`src/rtl/clarvi_mem_arbiter_pkg.sv`:
```
// ============================================================================
// Module : clarvi_mem_arbiter_pkg
// Brief  : Shared types for the Clarvi memory arbiter and its ID FIFO.
// Rev    : 1.0
// ============================================================================
`default_nettype none

package clarvi_mem_arbiter_pkg;

    typedef enum logic {
        REQ_INSTR = 1'b0,
        REQ_MAIN  = 1'b1
    } mem_requester_t;

    typedef enum logic [1:0] {
        ARB_IDLE       = 2'd0,
        ARB_HOLD_INSTR = 2'd1,
        ARB_HOLD_MAIN  = 2'd2
    } arb_state_t;

endpackage

`default_nettype wire

```
`src/rtl/clarvi_id_fifo.sv`:
```
// ============================================================================
// Module : clarvi_id_fifo
// Brief  : DEPTH-entry FIFO of requester IDs with same-cycle push and pop.
// Rev    : 1.0
// ============================================================================
`default_nettype none

module clarvi_id_fifo
    import clarvi_mem_arbiter_pkg::*;
#(
    parameter int DEPTH = 4
) (
    input  logic           clock,
    input  logic           reset_n,
    input  logic           i_push,
    input  logic           i_pop,
    input  mem_requester_t i_id,
    output mem_requester_t o_head,
    output logic           o_full,
    output logic           o_empty
);

    localparam int PTR_W = $clog2(DEPTH);
    localparam logic [PTR_W:0] c_DEPTH = (PTR_W + 1)'(DEPTH);

    logic [DEPTH-1:0] r_mem;
    logic [PTR_W-1:0] r_wr_ptr;
    logic [PTR_W-1:0] r_rd_ptr;
    logic [PTR_W:0]   r_count;

    assign o_full  = (r_count == c_DEPTH);
    assign o_empty = (r_count == '0);
    assign o_head  = mem_requester_t'(r_mem[r_rd_ptr]);

    // Pointers wrap naturally because DEPTH is a power of two.
    always_ff @(posedge clock or negedge reset_n) begin
        if (!reset_n) begin
            r_mem    <= '0;
            r_wr_ptr <= '0;
            r_rd_ptr <= '0;
            r_count  <= '0;
        end else begin
            if (i_push) begin
                r_mem[r_wr_ptr] <= i_id;
                r_wr_ptr        <= r_wr_ptr + 1'b1;
            end
            if (i_pop) begin
                r_rd_ptr <= r_rd_ptr + 1'b1;
            end
            if (i_push && !i_pop) begin
                r_count <= r_count + 1'b1;
            end else if (i_pop && !i_push) begin
                r_count <= r_count - 1'b1;
            end
        end
    end

    a_no_overflow: assert property (@(posedge clock) disable iff (!reset_n)
        !(i_push && o_full && !i_pop));
    a_no_underflow: assert property (@(posedge clock) disable iff (!reset_n)
        !(i_pop && o_empty));

endmodule

`default_nettype wire

```
`src/rtl/clarvi_mem_arbiter.sv`:
```
// ============================================================================
// Module : clarvi_mem_arbiter
// Brief  : Shares one pipelined Avalon-MM master between fetch and load/store.
// Rev    : 1.0
// ============================================================================
`default_nettype none

module clarvi_mem_arbiter
    import clarvi_mem_arbiter_pkg::*;
#(
    parameter int ADDR_W       = 30,
    parameter int DATA_W       = 32,
    parameter int MAX_PENDING  = 4,
    parameter int STARVE_LIMIT = 3
) (
    input  logic                clock,
    input  logic                reset_n,
    input  logic [ADDR_W-1:0]   instr_address,
    input  logic                instr_read,
    output logic                instr_waitrequest,
    output logic [DATA_W-1:0]   instr_readdata,
    output logic                instr_readdatavalid,
    input  logic [ADDR_W-1:0]   main_address,
    input  logic [DATA_W/8-1:0] main_byteenable,
    input  logic                main_read,
    input  logic                main_write,
    input  logic [DATA_W-1:0]   main_writedata,
    output logic                main_waitrequest,
    output logic [DATA_W-1:0]   main_readdata,
    output logic                main_readdatavalid,
    output logic [ADDR_W-1:0]   avm_address,
    output logic [DATA_W/8-1:0] avm_byteenable,
    output logic                avm_read,
    output logic                avm_write,
    output logic [DATA_W-1:0]   avm_writedata,
    input  logic                avm_waitrequest,
    input  logic [DATA_W-1:0]   avm_readdata,
    input  logic                avm_readdatavalid,
    output logic                orphan_response
);

    localparam int STREAK_W = $clog2(STARVE_LIMIT + 1);
    localparam logic [STREAK_W-1:0] c_STREAK_MAX = STREAK_W'(STARVE_LIMIT);

    arb_state_t          r_state;
    arb_state_t          w_state_nxt;
    logic [STREAK_W-1:0] r_streak;
    logic                r_orphan;

    mem_requester_t w_winner;
    mem_requester_t w_head;
    logic           w_has_grant;
    logic           w_main_req;
    logic           w_is_read;
    logic           w_issue;
    logic           w_accept;
    logic           w_push;
    logic           w_pop;
    logic           w_full;
    logic           w_empty;

    assign w_main_req = main_read || main_write;

    // Arbitration and next state. A HOLD state pins the winner until the slave takes the command.
    always_comb begin
        w_winner    = REQ_MAIN;
        w_has_grant = 1'b0;
        w_state_nxt = r_state;
        case (r_state)
            ARB_HOLD_INSTR: begin
                w_winner    = REQ_INSTR;
                w_has_grant = instr_read;
            end
            ARB_HOLD_MAIN: begin
                w_winner    = REQ_MAIN;
                w_has_grant = w_main_req;
            end
            default: begin
                if (instr_read && (!w_main_req || r_streak == c_STREAK_MAX)) begin
                    w_winner    = REQ_INSTR;
                    w_has_grant = 1'b1;
                end else if (w_main_req) begin
                    w_winner    = REQ_MAIN;
                    w_has_grant = 1'b1;
                end
            end
        endcase

        if (r_state == ARB_IDLE) begin
            if (w_issue && avm_waitrequest) begin
                w_state_nxt = (w_winner == REQ_INSTR) ? ARB_HOLD_INSTR : ARB_HOLD_MAIN;
            end
        end else if (!w_issue || !avm_waitrequest) begin
            w_state_nxt = ARB_IDLE;
        end
    end

    // A read needs a free ID slot; a beat popping this cycle frees one.
    assign w_is_read = (w_winner == REQ_INSTR) ? instr_read : main_read;
    assign w_pop     = avm_readdatavalid && !w_empty;
    assign w_issue   = reset_n && w_has_grant && (!w_is_read || !w_full || w_pop);
    assign w_accept  = w_issue && !avm_waitrequest;
    assign w_push    = w_accept && w_is_read;

    assign avm_read       = w_issue && w_is_read;
    assign avm_write      = w_issue && (w_winner == REQ_MAIN) && main_write;
    assign avm_address    = (w_winner == REQ_INSTR) ? instr_address : main_address;
    assign avm_byteenable = (w_winner == REQ_INSTR) ? '1 : main_byteenable;
    assign avm_writedata  = main_writedata;

    assign instr_waitrequest = !(w_accept && (w_winner == REQ_INSTR));
    assign main_waitrequest  = !(w_accept && (w_winner == REQ_MAIN));

    assign instr_readdata      = avm_readdata;
    assign main_readdata       = avm_readdata;
    assign instr_readdatavalid = w_pop && (w_head == REQ_INSTR);
    assign main_readdatavalid  = w_pop && (w_head == REQ_MAIN);
    assign orphan_response     = r_orphan;

    always_ff @(posedge clock or negedge reset_n) begin
        if (!reset_n) begin
            r_state  <= ARB_IDLE;
            r_streak <= '0;
            r_orphan <= 1'b0;
        end else begin
            r_state <= w_state_nxt;
            if (!instr_read || (w_accept && w_winner == REQ_INSTR)) begin
                r_streak <= '0;
            end else if (w_accept && r_streak != c_STREAK_MAX) begin
                r_streak <= r_streak + 1'b1;
            end
            if (avm_readdatavalid && w_empty) begin
                r_orphan <= 1'b1;
            end
        end
    end

    clarvi_id_fifo #(
        .DEPTH (MAX_PENDING)
    ) u_id_fifo (
        .clock   (clock),
        .reset_n (reset_n),
        .i_push  (w_push),
        .i_pop   (w_pop),
        .i_id    (w_winner),
        .o_head  (w_head),
        .o_full  (w_full),
        .o_empty (w_empty)
    );

    a_no_rw_together: assert property (@(posedge clock) disable iff (!reset_n)
        !(main_read && main_write));
    a_single_rdv: assert property (@(posedge clock) disable iff (!reset_n)
        !(instr_readdatavalid && main_readdatavalid));

endmodule

`default_nettype wire

```
`config.mk`:
```
export PLATFORM = asap7
export DESIGN_NAME = clarvi_mem_arbiter
export DESIGN_NICKNAME = d
export VERILOG_FILES = /design/src/rtl/clarvi_mem_arbiter_pkg.sv /design/src/rtl/clarvi_id_fifo.sv /design/src/rtl/clarvi_mem_arbiter.sv
export SDC_FILE = /design/constraint.sdc
export NUM_CORES = 1
export LEC_CHECK = 0
export ABC_AREA = 1
export BUFFER_PORTS_ARGS = -buffer_cell BUFx4_ASAP7_75t_R
export CAP_MARGIN = 0
export CORE_MARGIN = 1.2
export CORE_UTILIZATION = 33
export CORNER = BC
export DETAILED_ROUTE_END_ITERATION = 12
export GPL_ROUTABILITY_DRIVEN = 1
export PLACE_DENSITY_LB_ADDON = 0.08
export SYNTH_ARGS = -nofsm -noshare
export SYNTH_HDL_FRONTEND = slang
export SYNTH_HIERARCHICAL = 1
export SYNTH_MINIMUM_KEEP_SIZE = 0
export SYNTH_SLANG_ARGS = --single-unit
```
`constraint.sdc`:
```
# times in ps, capacitances in fF
create_clock -name clock -period 220 [get_ports clock]
set_input_delay 44 -clock clock [delete_from_list [all_inputs] [get_ports clock]]
set_output_delay 44 -clock clock [all_outputs]
set_load 0.5 [all_outputs]
```
Word level (Yosys, flattened, before mapping):

Cells that the tools add are included.

* reduce and logical (&&, ||, !) cells: 42
* eq/ne operators: 6
* mux-type cells: 21
* add/sub/neg operators: 5
* $lt $le $gt $ge: 3
* bitwise gates (word level): 2

Operator list (count)
* two-way mux 30 bit: 1
* logical AND 1 bit: 19
* two-way mux 2 bit: 6
* logical NOT 1 bit: 11
* adder 2 x 1 -> 2 bit (second input constant): 3
* logical OR 1 bit: 6
* less-than comparator 2 x 3 -> 1 bit (second input constant): 2
* two-way mux 1 bit: 6
* two-way mux 3 bit: 2
* nonzero test 2 bit: 3
* bitwise mux 4 bit: 1
* == test 2 bit (second input constant): 2
* two-way mux 4 bit: 1
* one-hot mux 1 bit (2 select lines): 2
* adder 3 x 1 -> 3 bit (second input constant): 1
* == test 3 bit (second input constant): 1
* logical NOT 3 bit: 1
* subtractor 3 x 1 -> 3 bit (second input constant): 1
* binary-select mux 1 bit (select 2 bit): 1
* demux 1 bit (select 2 bit): 1
* == test 2 x 1 -> 1 bit (second input constant): 1
* greater-or-equal comparator 2 x 1 -> 1 bit (second input constant): 1
* logical NOT 2 bit: 1
* != test 2 x 1 -> 1 bit (second input constant): 1
* other kinds (3): 4

* word-level logic and storage cells: 86
* output and inout bits: 137
* bits of input ports: 135
* flip-flop bits (word level): 16

Longest topological paths before layout:

Gate-level depths: netlist (run 1).

* depth in word-level cells: 17
* gate-level depth with buffers: 13
* gate-level depth less buffers: 12

Modules after synthesis:

Netlist (run 1), hierarchy kept.

By module, submodules not included
* clarvi_mem_arbiter: cells an instance 226, instances 1, area each 19.523 um2, sequential area each 1.895 um2
* clarvi_id_fifo: cells an instance 67, instances 1, area each 9.739 um2, sequential area each 4.170 um2

Worst setup path after synthesis (run 1):

Ideal clock, no wire load.

* path kind: register to register
* start: reg u_id_fifo.r_count[0]
* end: reg u_id_fifo.r_count[1]
* stages on the path, launching flop included: 12
* buffers on the path: 1
* data arrival time: 217.4 ps
* slack: -12.4 ps
* library setup time: 15.0 ps
* required time: 205.0 ps
* clock period less this slack: 232.4 ps
* cells stage by stage: DFFASRHQNx1 -> NAND2x2 -> NOR2x1 -> OA21x2 -> AOI21x1 -> NAND2x2 -> NOR2x1 -> BUFx6f -> NAND2x1 -> NAND2x2 -> NOR2x2 -> AOI21x1

* word-level cells in the longest chain between the ends: 10

Ends and longest elaborated chain
* from (decl): RTL line clarvi_id_fifo.sv:29 `logic [PTR_W:0] r_count;`
* from (signal assigned): RTL line clarvi_id_fifo.sv:51 `r_count <= r_count + 1'b1;`
* from (signal assigned): RTL line clarvi_id_fifo.sv:53 `r_count <= r_count - 1'b1;`
* logical NOT 3 bit (*): RTL line clarvi_id_fifo.sv:32 `assign o_empty = (r_count == '0);`
* via w_empty: RTL line clarvi_mem_arbiter.sv:60 `logic w_empty;`
* logical NOT 1 bit (*): RTL line clarvi_mem_arbiter.sv:100 `assign w_pop = avm_readdatavalid && !w_empty;`
* logical AND 1 bit (*): RTL line clarvi_mem_arbiter.sv:100
* logical OR 1 bit (*): RTL line clarvi_mem_arbiter.sv:101 `assign w_issue = reset_n && w_has_grant && (!w_is_read || !w_full || w_pop);`
* logical AND 1 bit (*): RTL line clarvi_mem_arbiter.sv:101
* logical AND 1 bit (*): RTL line clarvi_mem_arbiter.sv:102 `assign w_accept = w_issue && !avm_waitrequest;`
* logical AND 1 bit (*): RTL line clarvi_mem_arbiter.sv:103 `assign w_push = w_accept && w_is_read;`
* via w_push: RTL line clarvi_mem_arbiter.sv:57 `logic w_push;`
* logical NOT 1 bit: RTL line clarvi_id_fifo.sv:52 `end else if (i_pop && !i_push) begin`
* logical AND 1 bit: RTL line clarvi_id_fifo.sv:52
* nonzero test 2 bit (no source line)

Mark *: on every way through the listed nets, which the timed path passes. The rest lies on a longest branch. The select of a mux whose other input is x is not followed.
A chain may end at the register's enable or synchronous reset.

Final worst setup path (run 1):

* start: reg r_state[1]
* end: out avm_address[8]

* word-level cells in the longest chain between the ends: 3

Ends and longest elaborated chain
* from (decl): RTL line clarvi_mem_arbiter.sv:45 `arb_state_t r_state;`
* from (signal assigned): RTL line clarvi_mem_arbiter.sv:126 `r_state <= w_state_nxt;`
* == test 2 bit / == test 2 x 1 -> 1 bit (equally long branches): RTL line clarvi_mem_arbiter.sv:69 `case (r_state)`
* one-hot mux 1 bit (2 select lines) (*): RTL line clarvi_mem_arbiter.sv:69
* two-way mux 30 bit (*): RTL line clarvi_mem_arbiter.sv:107 `assign avm_address = (w_winner == REQ_INSTR) ? instr_address : main_address;`
* to (decl): RTL line clarvi_mem_arbiter.sv:31 `output logic [ADDR_W-1:0] avm_address,`

Mark *: on every way between the ends. The rest lies on a longest branch, timed or not.

==> run metrics, run 1 <==
DRT Wirelength 829 µm; maximum clock rate 3990 MHz; top sig layer M6; clock skew 2.98 ps; Clock Pin Slew Worst Setup and Hold Paths 23 ps; grt total ovfl 0; Setup-failing EPs final 47; final setup margin -30.3 ps; commonest non-fill, non-tap cell in the layout BUFx4; final hold viol count 0; Worst EP arrival 206 ps; Switching Power 282 µW; Port Buffers 111; clk sinks 16; critical path required time 176 ps; # IOs 272; most frequent cells in the layout 96 x BUFx4, 35 x AO21x1, 25 x AND2x2; mean post-synth cell area 0.0999 µm²; distinct cell type count after synthesis 24; Post-DP HPWL 668 µm; DIE AREA 140 µm²; Vias 2452; Worst setup SP type flop; Worst Max-Slew Pin Slew 53.5 ps; total iterations of the first detailed-routing run 3; synth warn 33; worst skew pair latency 33 ps; drt initial violations 28; Slew Limit Fails 0; pre-CTS setup slack -5.62 ps; CP Max Fanout 17; Internal 486 µW; maximum root-to-sink buffer count 2; combinational share of power 63.3%; placed insts 402; WL/cell 1.96 µm; wl on M2 277 µm; # Max-Cap Violations 0; Post-Syn Instances 293; Final #Nets 490; failing checks negative setup slack; Die Y 11.8 µm; number of global-route vias before repair 2321; fin crit share 114%; non-filler cells, final 422; Setup CP Type reg -> out; ant diodes 0; switch share 36.7%; Synth-to-Final Area Change 41.2%; unrepaired setup endpoints after global routing yes; CTS tree built; DRT antenna net count 0; Core ar. 85.8 µm²; Max IR drop VDD 4.73 mV; #FFs+latches synth 16; clock group share of total power 9.9%; H-tree depth 1; Post-route DRC 0; DR WL M4 102 µm; initial core utilization 34.1%; clock buffer count from CTS 3; CTS hold repair buffers 0; Flop pwr share 26.8%; mapped cell area 29.3 µm²; crit path capture type output pin; routed wl M3 315 µm; Final Critical Period 250 ps; Max-Slew Margin vs Limit 83.3%; clk root buf BUFx2; DP Area 37.5 µm²; FILL cells 492; Avg Vias per Cell 5.81; pin count of the biggest net entering global routing 35; share of cells above drive strength 1 61.0%; Seq/Total Area, Yosys 20.7%; Final Instance Area 41.3 µm²; Leak 28.4 nW; run status complete, but fails checks; Hold Path Class in -> async; std cell rows 34; GRT Overall Usage 6.89%; die width 11.8 µm; Power per Cell Area 18600 nW/µm²; first-pass GRT wire length 1230 µm; gpl congestion 0.560
==> what timing repair did <==
| action | CTS | global route |
|---|---|---|
| setup endpoints to repair | 42 | 49 |
| pin swaps | 10 | 19 |
| cloned | 3 | 1 |
| setup buffers | 10 | 2 |
| gates resized for setup | 22 | 30 |
| hold endpoints to repair | 0 | 0 |
==> cells by family after synthesis <==
kind of cell	Yosys count	share of synthesized area [%]
other	2	0.299
flip-flops	16	20.7
AO/OA/AOI/OAI	56	18.9
XOR/XNOR	5	2.79
buffers and inverters	131	30.5
AND/OR/NAND/NOR	83	26.8
==> flip-flops by register name, summed over array words and instances, names as in the netlist <==
name	count
orphan_response	1
r_state	2
r_streak	2
u_id_fifo/r_count	3
u_id_fifo/r_mem	4
u_id_fifo/r_rd_ptr	2
u_id_fifo/r_wr_ptr	2
==> worst paths after layout <==
kind | start | end | slack, ps | depth (start not counted)
hold reg to reg | u_id_fifo/r_mem[1] | u_id_fifo/r_mem[1] | 38 | 1
max in group asynchronous | reset_n | u_id_fifo/r_rd_ptr[1] | 180 | 2
setup reg to reg | r_state[1] | u_id_fifo/r_count[0] | -18 | 13
hold / removal | reset_n | u_id_fifo/r_count[1] | 27 | 2
setup / recovery | r_state[1] | avm_address[8] | -30 | 7
min in group clock | avm_readdatavalid | orphan_response | 29 | 2
==> final cells by class <==
class	instances	area [µm²]	area share, %
Tie cell	16	0.700	1.69
Multi-Input combinational cell	144	15.2	36.9
Inverter	28	1.39	3.35
Timing Repair Buffer	146	15.5	37.6
Clock buffer	4	0.394	0.953
Sequential cell	16	6.07	14.7
Tap cell	68	1.98	4.80
==> routing by layer <==
layer  vias to the layer above  GRT usage (%)
M1                         919              -
M2                        1164           14.3
M3                         143           11.9
M4                         164           3.04
M5                          62           3.35
M6                           0           2.63
M7                           -              0
==> synthesized netlist by cell type <==
master         n  share of area (%)
XNOR2x2        2                1.1
INVx5          1               0.35
NOR2x1        19                5.7
AND2x2        32                9.6
XOR2x2         2                1.1
INVx2          3               0.60
INVx1         24                3.6
AO21x1        35                 10
TIEHIx1        2               0.30
OA21x2         2               0.70
BUFx2        101                 25
OR2x2          4                1.2
DFFASRHQNx1   16                 21
NAND3x1        3                1.6
NAND2x2        5                2.5
OAI21x1       11                4.4
AND3x1         9                2.7
BUFx3          1               0.30
NOR2x2         1               0.50
BUFx6f         1               0.50
AOI21x1        6                2.4
NAND2x1       10                3.0
OAI22x1        2                1.0
XNOR2x1        1               0.60
==> worst max-delay path: stages (launching register included) <==
cell         delay, ps
DFFASRHQNx1         49
INVx2               11
AOI21x1             15
AOI21x1             16
BUFx5               28
AND2x2              19
AO21x1              15
BUFx4               18
==> power groups by stage <==
| stage | logic [mW] | clock network [mW] | registers (mW) |
|---|---|---|---|
| CTS | 0.461 | 0.0776 | 0.206 |
| global placement | 0.441 | 0 | 0.208 |
| global route | 0.510 | 0.0811 | 0.209 |
| detailed placement | 0.442 | 0 | 0.208 |
| floorplan | 0.310 | 0 | 0.210 |
| finish | 0.486 | 0.0761 | 0.206 |
==> stage by stage <==
step	setup TNS (ps)	power, mW	hold WS (ps)	util [%]
3_3_place_gp	-34.1	0.649	37.5	43.8
6_report	-1069	0.768	27.5	48.2
3_5_place_dp	-37.4	0.650	37.9	43.8
4_1_cts	-1036	0.744	28.1	46.5
5_1_grt	-1494	0.800	27.4	48.2
2_1_floorplan	-14.9	0.520	27.1	-
Power figures use the tool's default switching activity.
==> inputs of run 2 (changes only) <==
--- a/config.mk
+++ b/config.mk
@@ -5,11 +5,11 @@
 export SDC_FILE = /design/constraint.sdc
 export NUM_CORES = 1
 export LEC_CHECK = 0
-export ABC_AREA = 1
+export ABC_AREA = 0
 export BUFFER_PORTS_ARGS = -buffer_cell BUFx4_ASAP7_75t_R
 export CAP_MARGIN = 0
 export CORE_MARGIN = 1.2
-export CORE_UTILIZATION = 33
+export CORE_UTILIZATION = 32
 export CORNER = BC
 export DETAILED_ROUTE_END_ITERATION = 12
 export GPL_ROUTABILITY_DRIVEN = 1
==> run 2 against run 1 <==
Compared with the run above: the flow still finishes with violations (negative setup slack); utilization down 2.5 points; wire length down 7.8%; cell area down 5.7%; first-iteration DRC count down 29%; synthesized cell count down 6.1%; final cell count down 4.7%; flip-flop and latch count unchanged; count of clock-buffer cells in the layout unchanged; non-clock buffer count down 2; worst setup slack worse by 9.4 ps; via count down 5.8%; critical path depth unchanged; critical path type unchanged; largest power group unchanged.
==> run metrics, run 2 <==
CTS tree built; CTS hold repair buffers 0 (unchanged); grt total ovfl 0 (unchanged); # IOs 272 (unchanged); post-synth top area cell BUFx2; fin crit share 118% (+4.3 points); initial core utilization 32.8% (-1.3 points); FILL cells 472 (-4.1%); number of global-route vias before repair 2336 (+0.65%); Setup-failing EPs final 45 (-4.3%); std cell rows 34 (unchanged); Pwr Total 706 µW (-8.0%); Worst EP arrival 216 ps (+9 ps); Port Buffers 111 (unchanged); die width 11.8 µm (-0.56%); Final #Nets 470 (-4.1%); most frequent cells in the layout 100 x BUFx4, 40 x AO21x1, 34 x AND2x2; Synth-to-Final Area Change 39.2%; DP Area 36.9 µm² (-1.7%); area of the multi-input gates 13.7 µm² (-9.9%); largest registers u_id_fifo/r_mem x4, u_id_fifo/r_count x3; maximum clock rate 3850 MHz (-3.6%); clk root buf BUFx2; asr flop ratio synth 100% (unchanged); # Max-Cap Violations 0 (unchanged); failing checks negative setup slack; Post-DP HPWL 656 µm (-1.8%); first-pass GRT wire length 1130 µm (-8.0%); Post-route DRC 0 (unchanged); synth warn 33 (unchanged); final hold viol count 0 (unchanged); commonest non-fill, non-tap cell in the layout BUFx4; share of cells above drive strength 1 64.1% (+3.1 points); unrepaired setup endpoints after global routing yes; DRT Wirelength 764 µm (-7.8%); Setup CP Type reg -> out; sequential cell area 6.07 µm² (unchanged); Largest Register u_id_fifo/r_mem; Leak 26.0 nW (-8.3%); Hold Path Class in -> reg; distinct cell type count after synthesis 27 (+13%); ant diodes 0 (unchanged); Final Critical Period 260 ps (+9.38 ps); pin count of the biggest net entering global routing 17 (-51%); Core ar. 85.3 µm² (-0.58%); Vias 2310 (-5.8%); mean post-synth cell area 0.102 µm² (+1.9%); DRT antenna net count 0 (unchanged); total iterations of the first detailed-routing run 4 (+1); Worst setup SP type flop; clock skew 2.36 ps (-0.620 ps); mapped cell area 28.0 µm² (-4.4%); Post-Syn Instances 275 (-6.1%); GRT Overall Usage 6.43% (-0.46 points); largest cells by area after synthesis BUFx2 27%, DFFASRHQNx1 22%, AO21x1 13%; Avg Vias per Cell 5.75 (-1.1%); DIE AREA 138 µm² (-1.1%); max reg flops 4 (unchanged); H-tree depth 1 (unchanged); WL/cell 1.90 µm (-3.3%); maximum root-to-sink buffer count 2 (unchanged); Clock Pin Slew Worst Setup and Hold Paths 21 ps (-2 ps); CP Max Fanout 14 (-3); Die Y 11.8 µm (-0.56%); run status complete, but fails checks; clock buffer count from CTS 3 (unchanged); clk sinks 16 (unchanged); Final Instance Area 38.9 µm² (-5.7%); Slew Limit Fails 0 (unchanged); Max-Slew Margin vs Limit 86.8% (+3.6 points); Max IR drop VDD 5.97 mV (+26%); Power per Cell Area 18100 nW/µm² (-2.5%); Post-synth top cells 102 x BUFx2, 40 x AO21x1, 37 x AND2x2; Util after Layout 45.7% (-2.5 points); gpl congestion 0.550 (-1.7%); crit path capture type output pin; final setup margin -39.7 ps (-9.38 ps); worst skew pair latency 32 ps (about the same); Post-synth top flop DFFASRHQNx1; Seq/Total Area, Yosys 21.7% (+0.95 points); post-synth top area share 26.6% (+1.4 points); drt initial violations 20 (-29%); #FFs+latches synth 16 (unchanged); most common cell in the netlist BUFx2; critical path required time 176 ps (about the same); Worst Max-Slew Pin Slew 42.1 ps (-11.4 ps)
run 2: cells by family after synthesis:
family          count (synthesis)  share of synthesized area [%]
buf+inv                       125                           30.8
simple gates                   70                           22.3
xor+xnor                        8                           4.69
flops                          16                           21.7
fa+ha+maj                       1                          0.469
other cells                     2                          0.313
compound gates                 53                           19.7
run 2: worst max-delay path, stage by stage, from the launching register on:
cell and delay, ps:
DFFASRHQNx1 49, OAI22x1 15, AND2x2 19, MAJx2 28
BUFx6f 20, AND2x2 16, AO21x1 15, BUFx4 18
run 2: power breakdown:
part	leakage (nW)	total, mW	switching (mW)	internal (mW)
registers	1.86	0.209	0.0440	0.165
clock network	0.283	0.0740	0.0352	0.0388
logic	23.9	0.423	0.142	0.281
run 2: area by class of cell:
cell class | count | area share, %
well taps | 68 | 5.09
clock buffers | 4 | 1.01
inverters | 22 | 2.70
tie cells | 16 | 1.80
flip-flops and latches | 16 | 15.6
multi-input cells | 132 | 35.3
repair buffers | 144 | 38.6
run 2: layer usage:
layer  part of all wire, %  GRT usage [%]  routed length [µm]  vias to the layer above
M1                       -              -                   -                      885
M2                      29           10.7                 224                     1034
M3                      35           10.2                 271                      176
M4                      20           7.07                 152                      152
M5                      12           3.22                  93                       63
M6                     2.7           2.06                  21                        0
M7                       0              0                   0                        -
run 2: worst paths after layout:
kind	start	endpoint	slack, ps	depth (start not counted)
max reg2reg	r_streak[1]	u_id_fifo/r_count[2]	-12	10
min	avm_waitrequest	r_state[1]	26	2
max	r_streak[0]	avm_address[8]	-40	7
max in group asynchronous	reset_n	r_streak[1]	182	2
min in group asynchronous	reset_n	orphan_response	26	2
min reg2reg	orphan_response	orphan_response	46	2
run 2: per-stage QoR:
| stage | TNS [ps] | cells | hold slack, ps | worst slack (ps) |
|---|---|---|---|---|
| 6_report | -1414 | 402 | 25.6 | -39.7 |
| 2_1_floorplan | -167 | 289 | 27.1 | -33.3 |
| 4_1_cts | -1453 | 399 | 25.4 | -40.2 |
| 5_1_grt | -1866 | 402 | 24.1 | -50.2 |
| 3_5_place_dp | -514 | 391 | 46.5 | -22.4 |
| 3_3_place_gp | -498 | 391 | 46.4 | -21.4 |
run 2: timing repair:
action | CTS | global route
cloned | 1 | 0
endpoints found under the setup margin | 45 | 48
setup buffers | 3 | 3
resized for setup | 21 | 8
pin swaps | 11 | 5
==> inputs of run 3 (changes only) <==
--- a/config.mk
+++ b/config.mk
@@ -6,14 +6,14 @@
 export NUM_CORES = 1
 export LEC_CHECK = 0
 export ABC_AREA = 0
-export BUFFER_PORTS_ARGS = -buffer_cell BUFx4_ASAP7_75t_R
+export BUFFER_PORTS_ARGS = -buffer_cell BUFx2_ASAP7_75t_R
 export CAP_MARGIN = 0
 export CORE_MARGIN = 1.2
 export CORE_UTILIZATION = 32
 export CORNER = BC
 export DETAILED_ROUTE_END_ITERATION = 12
 export GPL_ROUTABILITY_DRIVEN = 1
-export PLACE_DENSITY_LB_ADDON = 0.08
+export PLACE_DENSITY = 0.84
 export SYNTH_ARGS = -nofsm -noshare
 export SYNTH_HDL_FRONTEND = slang
 export SYNTH_HIERARCHICAL = 1
==> run 3 against run 2 <==
Compared with the run above: the run still ends with negative setup slack unresolved; critical endpoint is now avm_address[25]; largest power group unchanged; clock power up 4.5%; register-to-register slack got worse by 8 ps; power decreased by 6.1%; final cell count stayed put; largest cell class is now multi-input combinational cells; first-iteration DRC count is 55% higher.
==> run metrics, run 3 (synthesis results as in run 2) <==
Hold Slack 21.3 ps (-4.28 ps); GRT Overall Usage 6.37% (-0.058 points); CP cell instances OAI22x1, AND2x2, MAJx2, BUFx6f, AND2x2, AO21x1, BUFx2; Worst Max-Slew Pin Slew 43.3 ps (+1.16 ps); Hold Path Class in -> reg; non-filler cells, final 402 (unchanged); clock buffer count from CTS 3 (unchanged); Clock Pin Slew Worst Setup and Hold Paths 23 ps (+2 ps); Max-Slew Margin vs Limit 86.5% (-0.36 points); Core ar. 85.3 µm² (unchanged); maximum root-to-sink buffer count 2 (unchanged); CP most frequent cell AND2x2; largest registers u_id_fifo/r_mem x4, u_id_fifo/r_count x3; drt initial violations 31 (+55%); Post-route DRC 0 (unchanged); Max IR drop VDD 6.61 mV (+11%); most frequent cells in the layout 104 x BUFx2, 40 x AO21x1, 38 x BUFx3; routed wl M3 279 µm (+3.0%); critical path required time 176 ps (about the same); std cell rows 34 (unchanged); DRT antenna net count 0 (unchanged); H-tree depth 1 (unchanged); CP Max Fanout 13 (-1); FILL cells 443 (-6.1%); Pwr Total 663 µW (-6.1%); CP peak stage delay 49 ps (about the same); clk sinks 16 (unchanged); final setup margin -38.4 ps (+1.35 ps); Setup CP Type reg -> out; max reg flops 4 (unchanged); final hold viol count 0 (unchanged); CTS tree built; clk root buf BUFx2; worst skew pair latency 34 ps (about the same); Vias 2315 (+0.22%); Setup-failing EPs final 46 (+2.2%); ant diodes 0 (unchanged); clock skew 2.62 ps (+0.263 ps); failing checks negative setup slack; Worst R2R Setup Slack -20 ps (-8 ps); WL/cell 1.88 µm (-1.3%); Final #Nets 470 (unchanged); unrepaired setup endpoints after global routing yes; reg2reg path depth 10 (unchanged); initial core utilization 32.8% (unchanged); Leak 22.1 nW (-15%); placed insts 390 (-0.26%); grt total ovfl 0 (unchanged); Worst EP arrival 214 ps (about the same); Port Buffers 111 (unchanged); Die Y 11.8 µm (unchanged); Hold Path Cell Cnt 2 (unchanged); Slowest-stage cell, CP DFFASRHQNx1; Synth-to-Final Area Change 26.9%; Power per Cell Area 18700 nW/µm² (+3.0%); wl on M2 225 µm (+0.45%); crit path capture type output pin; DIE AREA 138 µm² (unchanged); DP Area 33.4 µm² (-9.3%); gpl congestion 0.583 (+6.0%); DR WL M4 136 µm (-11%); Util after Layout 41.7% (-4.0 points); Largest Register u_id_fifo/r_mem; Worst setup SP type flop; pin count of the biggest net entering global routing 24 (+7); fin crit share 117% (-0.61 points); first-pass GRT wire length 1140 µm (+0.98%); area of the multi-input gates 13.8 µm² (+0.42%); maximum clock rate 3870 MHz (+0.52%); number of global-route vias before repair 2484 (+6.3%); Slew Limit Fails 0 (unchanged); commonest non-fill, non-tap cell in the layout BUFx2; sequential cell area 6.07 µm² (unchanged); # IOs 272 (unchanged); total iterations of the first detailed-routing run 3 (-1); Final Instance Area 35.5 µm² (-8.8%); die width 11.8 µm (unchanged); DRT Wirelength 754 µm (-1.3%); run status complete, but fails checks; share of cells above drive strength 1 64.4% (+0.30 points); Final Critical Period 258 ps (-1.35 ps); # Max-Cap Violations 0 (unchanged); CTS hold repair buffers 0 (unchanged); Post-DP HPWL 637 µm (-2.9%); Avg Vias per Cell 5.76 (+0.22%)
-- run 3: cell count changes in the layout (fill, tap and decap cells not counted) --
cell	before	now
BUFx3	25	38
AND2x2	34	35
AND3x1	10	9
BUFx2	3	104
AND2x4	3	2
BUFx4f	5	0
BUFx12f	0	1
BUFx6f	14	4
BUFx4	100	0
AND3x4	3	4
-- run 3: layout make-up --
cell class                 instances  share of cell area, %
clock buffer                       4                   1.11
sequential                        16                   17.1
inverter                          22                   2.96
timing repair buffer             144                   32.5
tap                               68                   5.58
tie                               16                   1.97
multi-input combinational        132                   38.8
-- run 3: critical path, delay by kind of cell (launching register included) --
kind,cells,cell delay [ps]
AOI/OAI and AO/OA,2,30
adders and majority gates,1,29
buffers and inverters,2,33
DFF,1,49
and+or+nand+nor,2,35
-- run 3: final timing paths --
check                                start                   end
max in group asynchronous          reset_n    u_id_fifo/r_mem[0]
max                            r_streak[0]       avm_address[25]
min in group asynchronous          reset_n  u_id_fifo/r_count[1]
max reg2reg                    r_streak[0]  u_id_fifo/r_count[2]
min                        avm_waitrequest            r_state[1]
min reg2reg                orphan_response       orphan_response
-- run 3: metrics by stage --
step	TNS (ps)	worst slack (ps)
finish	-1409	-38.4
global route	-1771	-46.6
CTS	-1371	-39.3
detailed placement	-421	-26.2
global placement	-315	-21.5
floorplan	-167	-33.3
-- run 3: power breakdown --
part / switching, mW / total [mW] / leakage, nW / internal (mW)
registers: 0.0441 / 0.209 / 1.86 / 0.165
clock network: 0.0384 / 0.0773 / 0.283 / 0.0389
logic: 0.140 / 0.377 / 20.0 / 0.237
total: 0.222 / 0.663 / 22.1 / 0.441
-- run 3: repair_timing --
action / in CTS / in global routing
resized for setup: 18 / 6
setup buffers: 3 / 4
pin swaps: 2 / 5
endpoints found under the setup margin: 47 / 47
gates cloned: 1 / 0
-- run 3: per-layer routing --
layer  part of all wire (%)  track usage (%)
M7                        0                0
M2                       30             10.3
M3                       37             11.2
M5                       13             3.76
M4                       18             5.94
M6                      1.6             1.19
